### config.mk
export PLATFORM = ihp-sg13g2
export DESIGN_NAME = telemetry_tx_scheduler
export DESIGN_NICKNAME = d
export VERILOG_FILES = /design/src/rtl/telemetry_tx_scheduler.sv
export SDC_FILE = /design/constraint.sdc
export NUM_CORES = 1
export LEC_CHECK = 0
export BUFFER_PORTS_ARGS = -buffer_cell sg13g2_buf_2
export CAP_MARGIN = 10
export CELL_PAD_IN_SITES_DETAIL_PLACEMENT = 1
export CELL_PAD_IN_SITES_GLOBAL_PLACEMENT = 1
export CORE_MARGIN = 20
export CORE_UTILIZATION = 42
export DETAILED_ROUTE_END_ITERATION = 12
export HOLD_SLACK_MARGIN = 0.02
export PLACE_DENSITY_LB_ADDON = 0.1
export SETUP_SLACK_MARGIN = 0.15
export SYNTH_ARGS = -nofsm -noshare
export SYNTH_HDL_FRONTEND = slang
export SYNTH_SLANG_ARGS = --single-unit
### constraint.sdc
create_clock -name CLK -period 2.19 [get_ports CLK]
set_clock_uncertainty 0.1 [all_clocks]
set_input_delay 0.1095 -clock CLK [delete_from_list [all_inputs] [get_ports CLK]]
set_output_delay 0.1095 -clock CLK [all_outputs]
set_load 0.02 [all_outputs]
### src/rtl/telemetry_tx_scheduler.sv
// Round-robin arbiter that shares one byte-wide UART transmitter between NCH
// 32-bit telemetry sources. Each grant is sent as a 7-byte frame: HEADER, id, word MSB first, XOR checksum.
module telemetry_tx_scheduler #(
  parameter int          NCH    = 4,
  parameter logic [7:0]  HEADER = 8'hA5
) (
  input  logic              CLK,
  input  logic              CLR,
  input  logic [NCH-1:0]    req,
  input  logic [32*NCH-1:0] data_in,
  output logic [NCH-1:0]    ack,
  output logic [7:0]        tx_byte,
  output logic              tx_start,
  input  logic              tx_busy,
  output logic              sched_busy,
  output logic [15:0]       frame_cnt
);

  typedef enum logic [2:0] {IDLE, GRANT, SEND, WAIT_HI, WAIT_LO} state_t;

  state_t      state;
  logic [2:0]  last;
  logic [2:0]  sel;
  logic [2:0]  id;
  logic [2:0]  idx;
  logic [31:0] word;
  logic [7:0]  csum;
  logic [2:0]  rr_sel;
  logic        rr_hit;

  // Returns {hit, channel}: the first requester after 'from', wrapping modulo NCH.
  // The loop runs from the farthest candidate down, so the nearest one is written last and wins.
  function automatic logic [3:0] rr_pick(input logic [NCH-1:0] r, input logic [2:0] from);
    logic [3:0] res;
    int         c;
    res = 4'b0;
    for (int i = NCH; i >= 1; i--) begin
      c = (int'(from) + i) % NCH;
      if (r[c]) res = {1'b1, 3'(c)};
    end
    return res;
  endfunction

  function automatic logic [7:0] frame_byte(input logic [2:0] i, input logic [2:0] ch,
                                            input logic [31:0] w, input logic [7:0] cs);
    case (i)
      3'd0:    return HEADER;
      3'd1:    return {5'b0, ch};
      3'd2:    return w[31:24];
      3'd3:    return w[23:16];
      3'd4:    return w[15:8];
      3'd5:    return w[7:0];
      default: return cs;
    endcase
  endfunction

  assign {rr_hit, rr_sel} = rr_pick(req, last);

  // tx_byte and tx_start are loaded on entry to SEND, so tx_start is high exactly for the SEND cycle.
  always_ff @(posedge CLK or posedge CLR) begin
    if (CLR) begin
      state      <= IDLE;
      ack        <= '0;
      tx_start   <= 1'b0;
      tx_byte    <= 8'h00;
      sched_busy <= 1'b0;
      frame_cnt  <= 16'h0000;
      last       <= 3'(NCH - 1);
      sel        <= 3'd0;
      id         <= 3'd0;
      idx        <= 3'd0;
      word       <= 32'h0;
      csum       <= 8'h00;
    end else begin
      ack      <= '0;
      tx_start <= 1'b0;
      case (state)
        IDLE: begin
          if (rr_hit) begin
            sel   <= rr_sel;
            ack   <= NCH'(1) << rr_sel;
            state <= GRANT;
          end
        end
        GRANT: begin
          word       <= data_in[32*sel +: 32];
          id         <= sel;
          last       <= sel;
          idx        <= 3'd0;
          csum       <= 8'h00;
          sched_busy <= 1'b1;
          tx_byte    <= HEADER;
          tx_start   <= 1'b1;
          state      <= SEND;
        end
        SEND: begin
          // The checksum covers id and data bytes only.
          if (idx != 3'd0 && idx != 3'd6) csum <= csum ^ tx_byte;
          state <= WAIT_HI;
        end
        WAIT_HI: begin
          if (tx_busy) state <= WAIT_LO;
        end
        WAIT_LO: begin
          if (!tx_busy) begin
            if (idx == 3'd6) begin
              frame_cnt  <= frame_cnt + 16'd1;
              sched_busy <= 1'b0;
              state      <= IDLE;
            end else begin
              idx      <= 3'(idx + 3'd1);
              tx_byte  <= frame_byte(3'(idx + 3'd1), id, word, csum);
              tx_start <= 1'b1;
              state    <= SEND;
            end
          end
        end
        default: state <= IDLE;
      endcase
    end
  end

endmodule
==> impl_metrics.tcl, run 1 <==
set metrics [dict create \
    layout_common_cells "buf_2, dfrbpq_1, buf_1, mux2_1, inv_1" \
    clkTransAtPathRegs_ps 30 \
    synth-seq-area-share_pct 46.7 \
    setup-violations-final 0 \
    final_common_cell "buf_2" \
    synth_fp_nets 552 \
    cts_root_buf "buf_8" \
    finalHoldViolCount 0 \
    slowest_stage "nor2_1" \
    min_period_ps 1660 \
    grt_antenna_before_repair 0 \
    violations "fanout limit" \
    crit_type "flop to flop" \
    cts-buffers-inserted 17 \
    place.gp.congestion 0.622 \
    first_iter_violations 162 \
    die_h_um 183 \
    cellLeakagePower_nw 589 \
    cts_tree "done" \
    dp_hpwl_mm 17.3 \
    clk_latency_ps 290 \
    pwr_density_cell_nw_per_um2 590 \
    dieArea_um2 33600 \
    port_buffers 164 \
    drv_fanout 1 \
    p_total_mw 6.44 \
    cp-start-kind "flop" \
    yosysUniqueCellTypes 31 \
    rsz0062_at_grt "no" \
    cp.required_ps 2260 \
    clock-sinks 82 \
    cp_cell_sequence "nand2b_1, nor2_1, buf_1, mux2_1" \
    maxSlewViolCount 0 \
    ant_nets 0 \
    grt_max_degree 17 \
    multi_input_area_um2 4100 \
    cp_max_fo 8 \
    critPathMaxStageDelay_ps 430 \
    syn_inst 417 \
    vias 3871 \
    grt_use_total_pct 8.46 \
    maxSlewHeadroom_pct 81.8 \
    first_pass_iters 4 \
    wire_per_inst_um 33.5 \
    layout.nets 747 \
    crit_arrival_ps 1730 \
    synthesis.area_um2 8610 \
    pin_count 165 \
    seq_area_um2 4020 \
    yosysWarnings 1 \
    die_width_um 183 \
    grt_overflow_total 0 \
    syn_avg_cell_area_um2 20.6 \
    worst_pin_slew_ps 458 \
    std_cell_rows 37 \
    avgViaCountPerCell 6.20 \
    nFillCells 1255 \
    run_status "complete, but fails checks" \
    tns_ps 0 \
    start_util_pct 43.2 \
    area_growth_pct 26.7 \
    tapCellCount 0 \
    ys_ff_latch 82 \
    crit_family "simple AND/OR/NAND/NOR gates" \
    diodes 0 \
    rrSetupSlack_ps 530 \
    grt_pass1_vias 4289 \
    drc 0 \
    core_um2 19900 \
    drive_gt1_share_pct 30.4 \
    vdd_ir_drop_max_uv 5070 \
    cts_resized 0 \
    worstSetupEndpointType "flop" \
    cap_violations 0 \
    cts_buffer_depth 2 \
    post-route-period-util_pct 75.6 \
    hp-class "input port to flop" \
    path_buf_inv 1 \
    max_clock_freq_ghz 0.604 \
    wl_mm 20.9 \
    grt_first_pass_wirelength_mm 31.4 \
    h-tree-depth 4 \
]
==> synthesized netlist by cell type, drive strengths merged <==
master / instances / area share (%)
nand3b: 3 / 0.44
nor2: 12 / 1.0
nor3: 7 / 0.74
a221oi: 14 / 2.4
buf: 37 / 4.5
a22oi: 18 / 2.3
inv: 20 / 1.3
o21ai: 17 / 1.8
nand3: 11 / 1.2
nand2: 24 / 2.0
nand2b: 15 / 1.6
a21o: 7 / 1.0
and2: 10 / 1.1
nor2b: 9 / 0.95
mux2: 40 / 8.4
dfrbpq: 82 / 47
xor2: 7 / 1.2
nand4: 5 / 0.63
xnor2: 11 / 1.9
or3: 1 / 0.15
nor4: 15 / 2.5
and4: 1 / 0.17
or2: 5 / 0.53
mux4: 32 / 14
a21oi: 14 / 1.5
==> registers in the layout, indices dropped and copies added, names as in the netlist <==
register and cells:
tx_byte 8, word 32, frame_cnt 16, sched_busy 1, state 3, idx 3
id 2, tx_start 1, sel 2, ack 4, last 2, csum 8
==> worst paths after layout <==
check                                   start  cells after the start            end
worst max-delay path                 state[0]                      4        word[2]
worst min-delay path                   req[1]                      4         ack[2]
worst max register to register       state[0]                      4        word[2]
worst min register to register  frame_cnt[14]                      1  frame_cnt[14]
max in group asynchronous                 CLR                      4   frame_cnt[3]
min in group asynchronous                 CLR                      2        csum[4]
==> per-stage QoR <==
| step | hold WS [ps] | util, % | setup slack (ps) | std cells | instance area, µm² |
|---|---|---|---|---|---|
| floorplan | 96.0 | - | 351 | 417 | 8610 |
| CTS | 45.6 | 54.7 | 521 | 624 | 10900 |
| global route | 41.0 | 54.7 | 386 | 624 | 10900 |
| detailed placement | 181 | 50.5 | 558 | 592 | 10100 |
| finish | 51.6 | 54.7 | 535 | 624 | 10900 |
| global placement | 178 | 50.5 | 640 | 592 | 10100 |
==> where the power goes <==
part / switching, mW / total [mW] / internal, mW
clock: 0.490 / 1.60 / 1.11
combinational: 0.805 / 1.97 / 1.16
sequential: 0.228 / 2.87 / 2.64
total: 1.52 / 6.44 / 4.92
==> worst register-to-register path: stages, from the launching register on <==
cell and delay [ps]:
dfrbpq_1 260, nand2b_1 240, nor2_1 430, buf_1 290, mux2_1 210
==> routing by layer <==
metal   routed length [µm]  up-vias  share of wire [%]  global-route usage [%]
Metal1                   -     2047                  -                       -
Metal2               11200     1779                 54                    21.1
Metal3                9370       45                 45                    13.6
Metal4                 323        0                1.5                       0
Metal5                   0        -                  0                       0
==> cell type report <==
cell class	instances	area share, %
multi-input combinational	278	37.6
sequential	82	36.8
timing repair buffer	213	17.0
clock buffer	17	6.87
inverter	20	0.998
clock inverter	14	0.699
==> kinds of logic after synthesis <==
| kind of cell | synth area share, % |
|---|---|
| mux | 22.6 |
| buf+inv | 5.75 |
| compound gates | 8.99 |
| simple gates | 13.0 |
| flops | 46.7 |
| xor+xnor | 3.04 |
==> repair_timing <==
item | in CTS | in global routing
hold buffers | 1 | 0
setup buffers | 0 | 0
endpoints found under the hold margin | 3 | 0
Power figures use the tool's default switching activity.
==> run 2, diff against run 1 <==
ABC_AREA = 1   (was unset)
CORE_UTILIZATION = 36   (was 42)
clock period = 1.3 ns   (was 2.19 ns; I/O delays follow)
==> impl_metrics.tcl, run 2 <==
set metrics [dict create \
    run_status "complete, but fails checks" \
    violations "fanout limit, setup timing" \
    cellLeakagePower_nw 605 \
    vdd_ir_drop_max_uv 13400 \
    diodes 0 \
    ys.flop_type "dfrbpq_1" \
    std_cell_rows 40 \
    nFillCells 1585 \
    finalHoldViolCount 0 \
    cp-startpoint "state[2]" \
    worst_pin_slew_ps 237 \
    die_h_um 196 \
    clk_latency_ps 290 \
    max_clock_freq_ghz 0.733 \
    start_util_pct 37.4 \
    rsz0062_at_grt "yes" \
    first_pass_iters 4 \
    grt_antenna_before_repair 0 \
    yosys-top-cells-count "a21oi_1, nand2_1, dfrbpq_1, nor2b_1, nand2b_1" \
    syn_avg_cell_area_um2 14.1 \
    port_buffers 164 \
    pin_count 165 \
    reg_top3 "word x32, frame_cnt x16" \
    final_common_cell "buf_2" \
    synthesis.area_um2 8820 \
    synth_area_leader_cell "dfrbpq_1" \
    area_growth_pct 62.4 \
    die_width_um 196 \
    crit_arrival_ps 1430 \
    wire_per_inst_um 29.2 \
    yosysUniqueCellTypes 29 \
    grt_overflow_total 0 \
    syn_inst 624 \
    rrSetupSlack_ps -60 \
    cts_root_buf "buf_8" \
    cts-buffers-inserted 17 \
    grt_pass1_vias 6075 \
    ys_ff_latch 82 \
    largest_reg_flops 32 \
    cap_violations 0 \
    grt_first_pass_wirelength_mm 43.6 \
    vias 5755 \
    place.gp.congestion 0.606 \
    cts_buffer_depth 2 \
    grt_use_total_pct 9.86 \
    core_um2 23600 \
    first_iter_violations 295 \
    clkTransAtPathRegs_ps 30 \
    dieArea_um2 38600 \
    synth.area.top_cells "dfrbpq_1, a21oi_1, nand2_1, nor2b_1, nand2b_1" \
    cts_tree "done" \
    crit_type "flop to flop" \
    r2r-start "state[2]" \
    layout.nets 1142 \
    place_ws_ps -8.31 \
    tapCellCount 0 \
    avgViaCountPerCell 5.65 \
    synth_fp_nets 759 \
    post-route-period-util_pct 105 \
    cp-start-kind "flop" \
    setup-violations-final 6 \
    synth_top_area_share_pct 45.6 \
    drc 0 \
    maxSlewViolCount 0 \
    tns_ps -163 \
    r2r_cells 9 \
    drv_fanout 1 \
    h-tree-depth 4 \
    drive_gt1_share_pct 31.7 \
    dp_hpwl_mm 19.2 \
    regMostFlops "word" \
    yosysWarnings 1 \
    ant_nets 0 \
    wl_mm 29.7 \
    pwr_density_cell_nw_per_um2 921 \
    setup_slack_ps -63.5 \
    crit_end "frame_cnt[7]" \
    yosysMostFrequentCell "a21oi_1" \
    layout_common_cells "buf_2, dlygate4sd3_1, a21oi_1, dfrbpq_1, nand2_1" \
    clock-sinks 82 \
    min_period_ps 1360 \
    hp-class "input port to flop" \
    cp.required_ps 1370 \
    grt_max_degree 17 \
    synth-seq-area-share_pct 45.6 \
    cp_max_fo 7 \
    worstSetupEndpointType "flop" \
    rr_endpoint "frame_cnt[7]" \
    maxSlewHeadroom_pct 90.6 \
]
-- run 2: cell types whose count changed in the layout (fill, tap and decap cells not counted), sizes merged, moves of 17 or more --
cell,change
nor2b,+57
buf,+83
nor2,+26
inv,+17
mux2,-37
dlygate4sd3,+100
mux4,-32
nand2,+66
a21oi,+82
nand3,+31
nand2b,+48
-- run 2: layout make-up --
cell class                      instances  area [µm²]  share of cell area (%)
Clock buffer                           17         749                    5.23
Multi-Input combinational cell        473        4480                    31.3
Timing Repair Buffer                  396        4740                    33.1
Inverter                               37         247                    1.72
Clock inverter                         14        76.2                   0.532
Sequential cell                        82        4030                    28.2
-- run 2: metal layers --
layer	GRT usage [%]	share of wire [%]	routed length (µm)	vias up
Metal3	13.8	39	11500	112
Metal2	26.9	58	17200	2736
Metal4	0.252	3.2	942	0
Metal1	-	-	-	2907
Metal5	0	0	0	-
-- run 2: metrics by stage --
step / hold WS (ps) / area (µm²) / power [mW] / instances / util [%]
2_1_floorplan: 93.7 / 8820 / 7.57 / 624 / -
3_3_place_gp: 171 / 10700 / 8.81 / 838 / 45.4
3_5_place_dp: 181 / 10700 / 8.96 / 838 / 45.4
5_1_grt: 35.3 / 14300 / 13.9 / 1019 / 60.7
4_1_cts: 21.2 / 13800 / 12.6 / 1001 / 58.6
6_report: 26.0 / 14300 / 13.2 / 1019 / 60.7
-- run 2: where the power goes --
| group | internal [mW] | switching, mW |
|---|---|---|
| combinational | 2.68 | 2.64 |
| sequential | 4.67 | 0.442 |
| clock | 1.87 | 0.876 |
-- run 2: worst min path at each step --
stage | startpoint | to | slack, ps | cells after the start
4_1_cts | CLR | csum[5] | 20 | 3
3_3_place_gp | frame_cnt[15] | frame_cnt[15] | 170 | 1
6_report | data_in[88] | word[24] | 30 | 5
5_1_grt | CLR | csum[2] | 40 | 3
2_1_floorplan | tx_busy | state[2] | 90 | 2
3_5_place_dp | sched_busy | sched_busy | 180 | 2
-- run 2: worst max-delay path, cell delays in order, from the launching register on --
cell and delay [ps]:
dfrbpq_2 210, inv_4 30, nor3_2 140, buf_2 130
inv_4 30, nor3_2 110, buf_8 130, nand3_1 150
buf_1 120, xnor2_1 100
-- run 2: logic make-up (layout without fill, tap and decap cells) --
logic type / after synthesis / in the layout / share of synthesized area, %
AOI/OAI and AO/OA: 122 / 122 / 12.8
and+or+nand+nor: 333 / 333 / 32.7
DFF: 82 / 82 / 45.6
buffers and inverters: 69 / 464 / 5.87
xor gates and xnor gates: 15 / 15 / 2.47
muxes: 3 / 3 / 0.617
-- run 2: what timing repair did --
action                                  in CTS  in global routing
hold buffers                               101                  0
resized for setup                           72                 63
hold endpoints to repair                    38                  0
pin swaps                                   21                 29
endpoints found under the setup margin      72                 81
setup buffers                               31                 18
==> run 3, diff against run 2 <==
TNS_END_PERCENT = 10   (was unset)
==> impl_metrics.tcl, run 3 (synthesis results as in run 2) <==
set metrics [dict create \
    run_status "complete, but fails checks" \
    violations "fanout limit" \
    min-delay-start "data_in[72]" \
    worst-path-stages 8 \
    cts_root_buf "buf_8" \
    clkTransAtPathRegs_ps 30 \
    finalHoldViolCount 0 \
    crit_family "simple AND/OR/NAND/NOR gates" \
    die_h_um 196 \
    clock-sinks 82 \
    dieArea_um2 38600 \
    setup-violations-final 0 \
    cts_tree "done" \
    core_um2 23600 \
    area_growth_pct 60.9 \
    avgViaCountPerCell 5.55 \
    first_iter_violations 294 \
    cp.required_ps 1360 \
    stdcell_area_um2 14200 \
    pwr_density_cell_nw_per_um2 896 \
    cellLeakagePower_nw 612 \
    maxSlewViolCount 0 \
    rsz0062_at_grt "yes" \
    cp-start-kind "flop" \
    drv_fanout 1 \
    grt_max_degree 17 \
    p_total_mw 12.7 \
    wl_mm 29.4 \
    multi_input_area_um2 4410 \
    cp_cell_sequence "inv_4, nand3_1, buf_2, nand3_1, nand2_2, buf_8, and3_1, nor3_1" \
    final_cells 1027 \
    slowest_stage "dfrbpq_2" \
    die_width_um 196 \
    maxSlewHeadroom_pct 90.2 \
    min_period_ps 1210 \
    port_buffers 164 \
    worstSetupEndpointType "flop" \
    grt_pass1_vias 6089 \
    largest_reg_flops 32 \
    placed_cells 849 \
    cts-buffers-inserted 17 \
    cp_common_cell "nand3_1" \
    grt_use_total_pct 9.89 \
    vias 5697 \
    reg_top3 "word x32, frame_cnt x16" \
    grt_first_pass_wirelength_mm 43.7 \
    wire_per_inst_um 28.6 \
    grt_overflow_total 0 \
    cp-startpoint "idx[0]" \
    ant_nets 0 \
    tapCellCount 0 \
    hold-path-cell-count 5 \
    vdd_ir_drop_max_uv 23100 \
    path_buf_inv 3 \
    layout_common_cells "buf_2, dlygate4sd3_1, a21oi_1, nand2_1, buf_1" \
    crit_type "flop to flop" \
    diodes 0 \
    drive_gt1_share_pct 28.0 \
    final_common_cell "buf_2" \
    hold_slack_ps 40.3 \
    nFillCells 1592 \
    place.gp.congestion 0.605 \
    crit_arrival_ps 1260 \
    cts_buffer_depth 2 \
    cap_violations 0 \
    clk_latency_ps 300 \
    h-tree-depth 4 \
    post-route-period-util_pct 92.9 \
    hp-class "input port to flop" \
    grt_antenna_before_repair 0 \
    std_cell_rows 40 \
    pin_count 165 \
    seq_area_um2 4040 \
    first_pass_iters 4 \
    tns_ps 0 \
    dp_hpwl_mm 19.8 \
    regMostFlops "word" \
    start_util_pct 37.4 \
    layout.nets 1150 \
    drc 0 \
    cp_max_fo 8 \
    max_clock_freq_ghz 0.828 \
    worst_pin_slew_ps 246 \
    r2r_cells 8 \
    critPathMaxStageDelay_ps 200 \
    placed_area_um2 10900 \
    r2r-start "idx[0]" \
]
run 3: routing by layer:
metal   wire length [µm]  vias to the layer above  global-route usage [%]  share of wire (%)
Metal1                 -                     2914                       -                  -
Metal2             17000                     2682                    26.9                 58
Metal5                 0                        -                       0                  0
Metal4               786                        0                   0.343                2.7
Metal3             11600                      101                    13.8                 39
run 3: final cells by class:
class                      count  share of cell area, %
timing repair buffer         404                   33.0
multi-input combinational    473                   31.1
sequential                    82                   28.5
clock buffer                  17                   5.28
inverter                      37                   1.62
clock inverter                14                  0.537
run 3: power breakdown:
| group | total (mW) | internal [mW] | switching (mW) |
|---|---|---|---|
| Clock | 2.75 | 1.87 | 0.872 |
| Combinational | 4.84 | 2.36 | 2.49 |
| Sequential | 5.12 | 4.68 | 0.442 |
run 3: tightest hold or removal path: stages:
cell and delay, ps:
buf_2 60, nor2b_1 70, a21oi_1 50, nand2b_1 70, nand3_1 70
run 3: repair_timing:
action / 4_1_cts / 5_1_grt
resized for setup: 34 / 36
pin swaps: 10 / 11
setup buffers: 16 / 14
setup endpoints to repair: 70 / 74
endpoints found under the hold margin: 44 / 0
hold buffers: 117 / 0
run 3: per-stage QoR:
stage / util [%] / setup slack (ps)
after global placement: 46.2 / 63.3
after detailed placement: 46.2 / 24.1
after floorplan: - / 122
after CTS: 58.9 / 78.7
final: 60.2 / 92.0
after global routing: 60.2 / 11.0
run 3: final timing paths:
kind,to,slack (ps)
setup / recovery,csum[4],90
setup reg to reg,csum[4],90
min in group asynchronous,frame_cnt[6],320
hold / removal,word[8],40
max in group asynchronous,tx_byte[3],320
hold reg to reg,frame_cnt[15],190
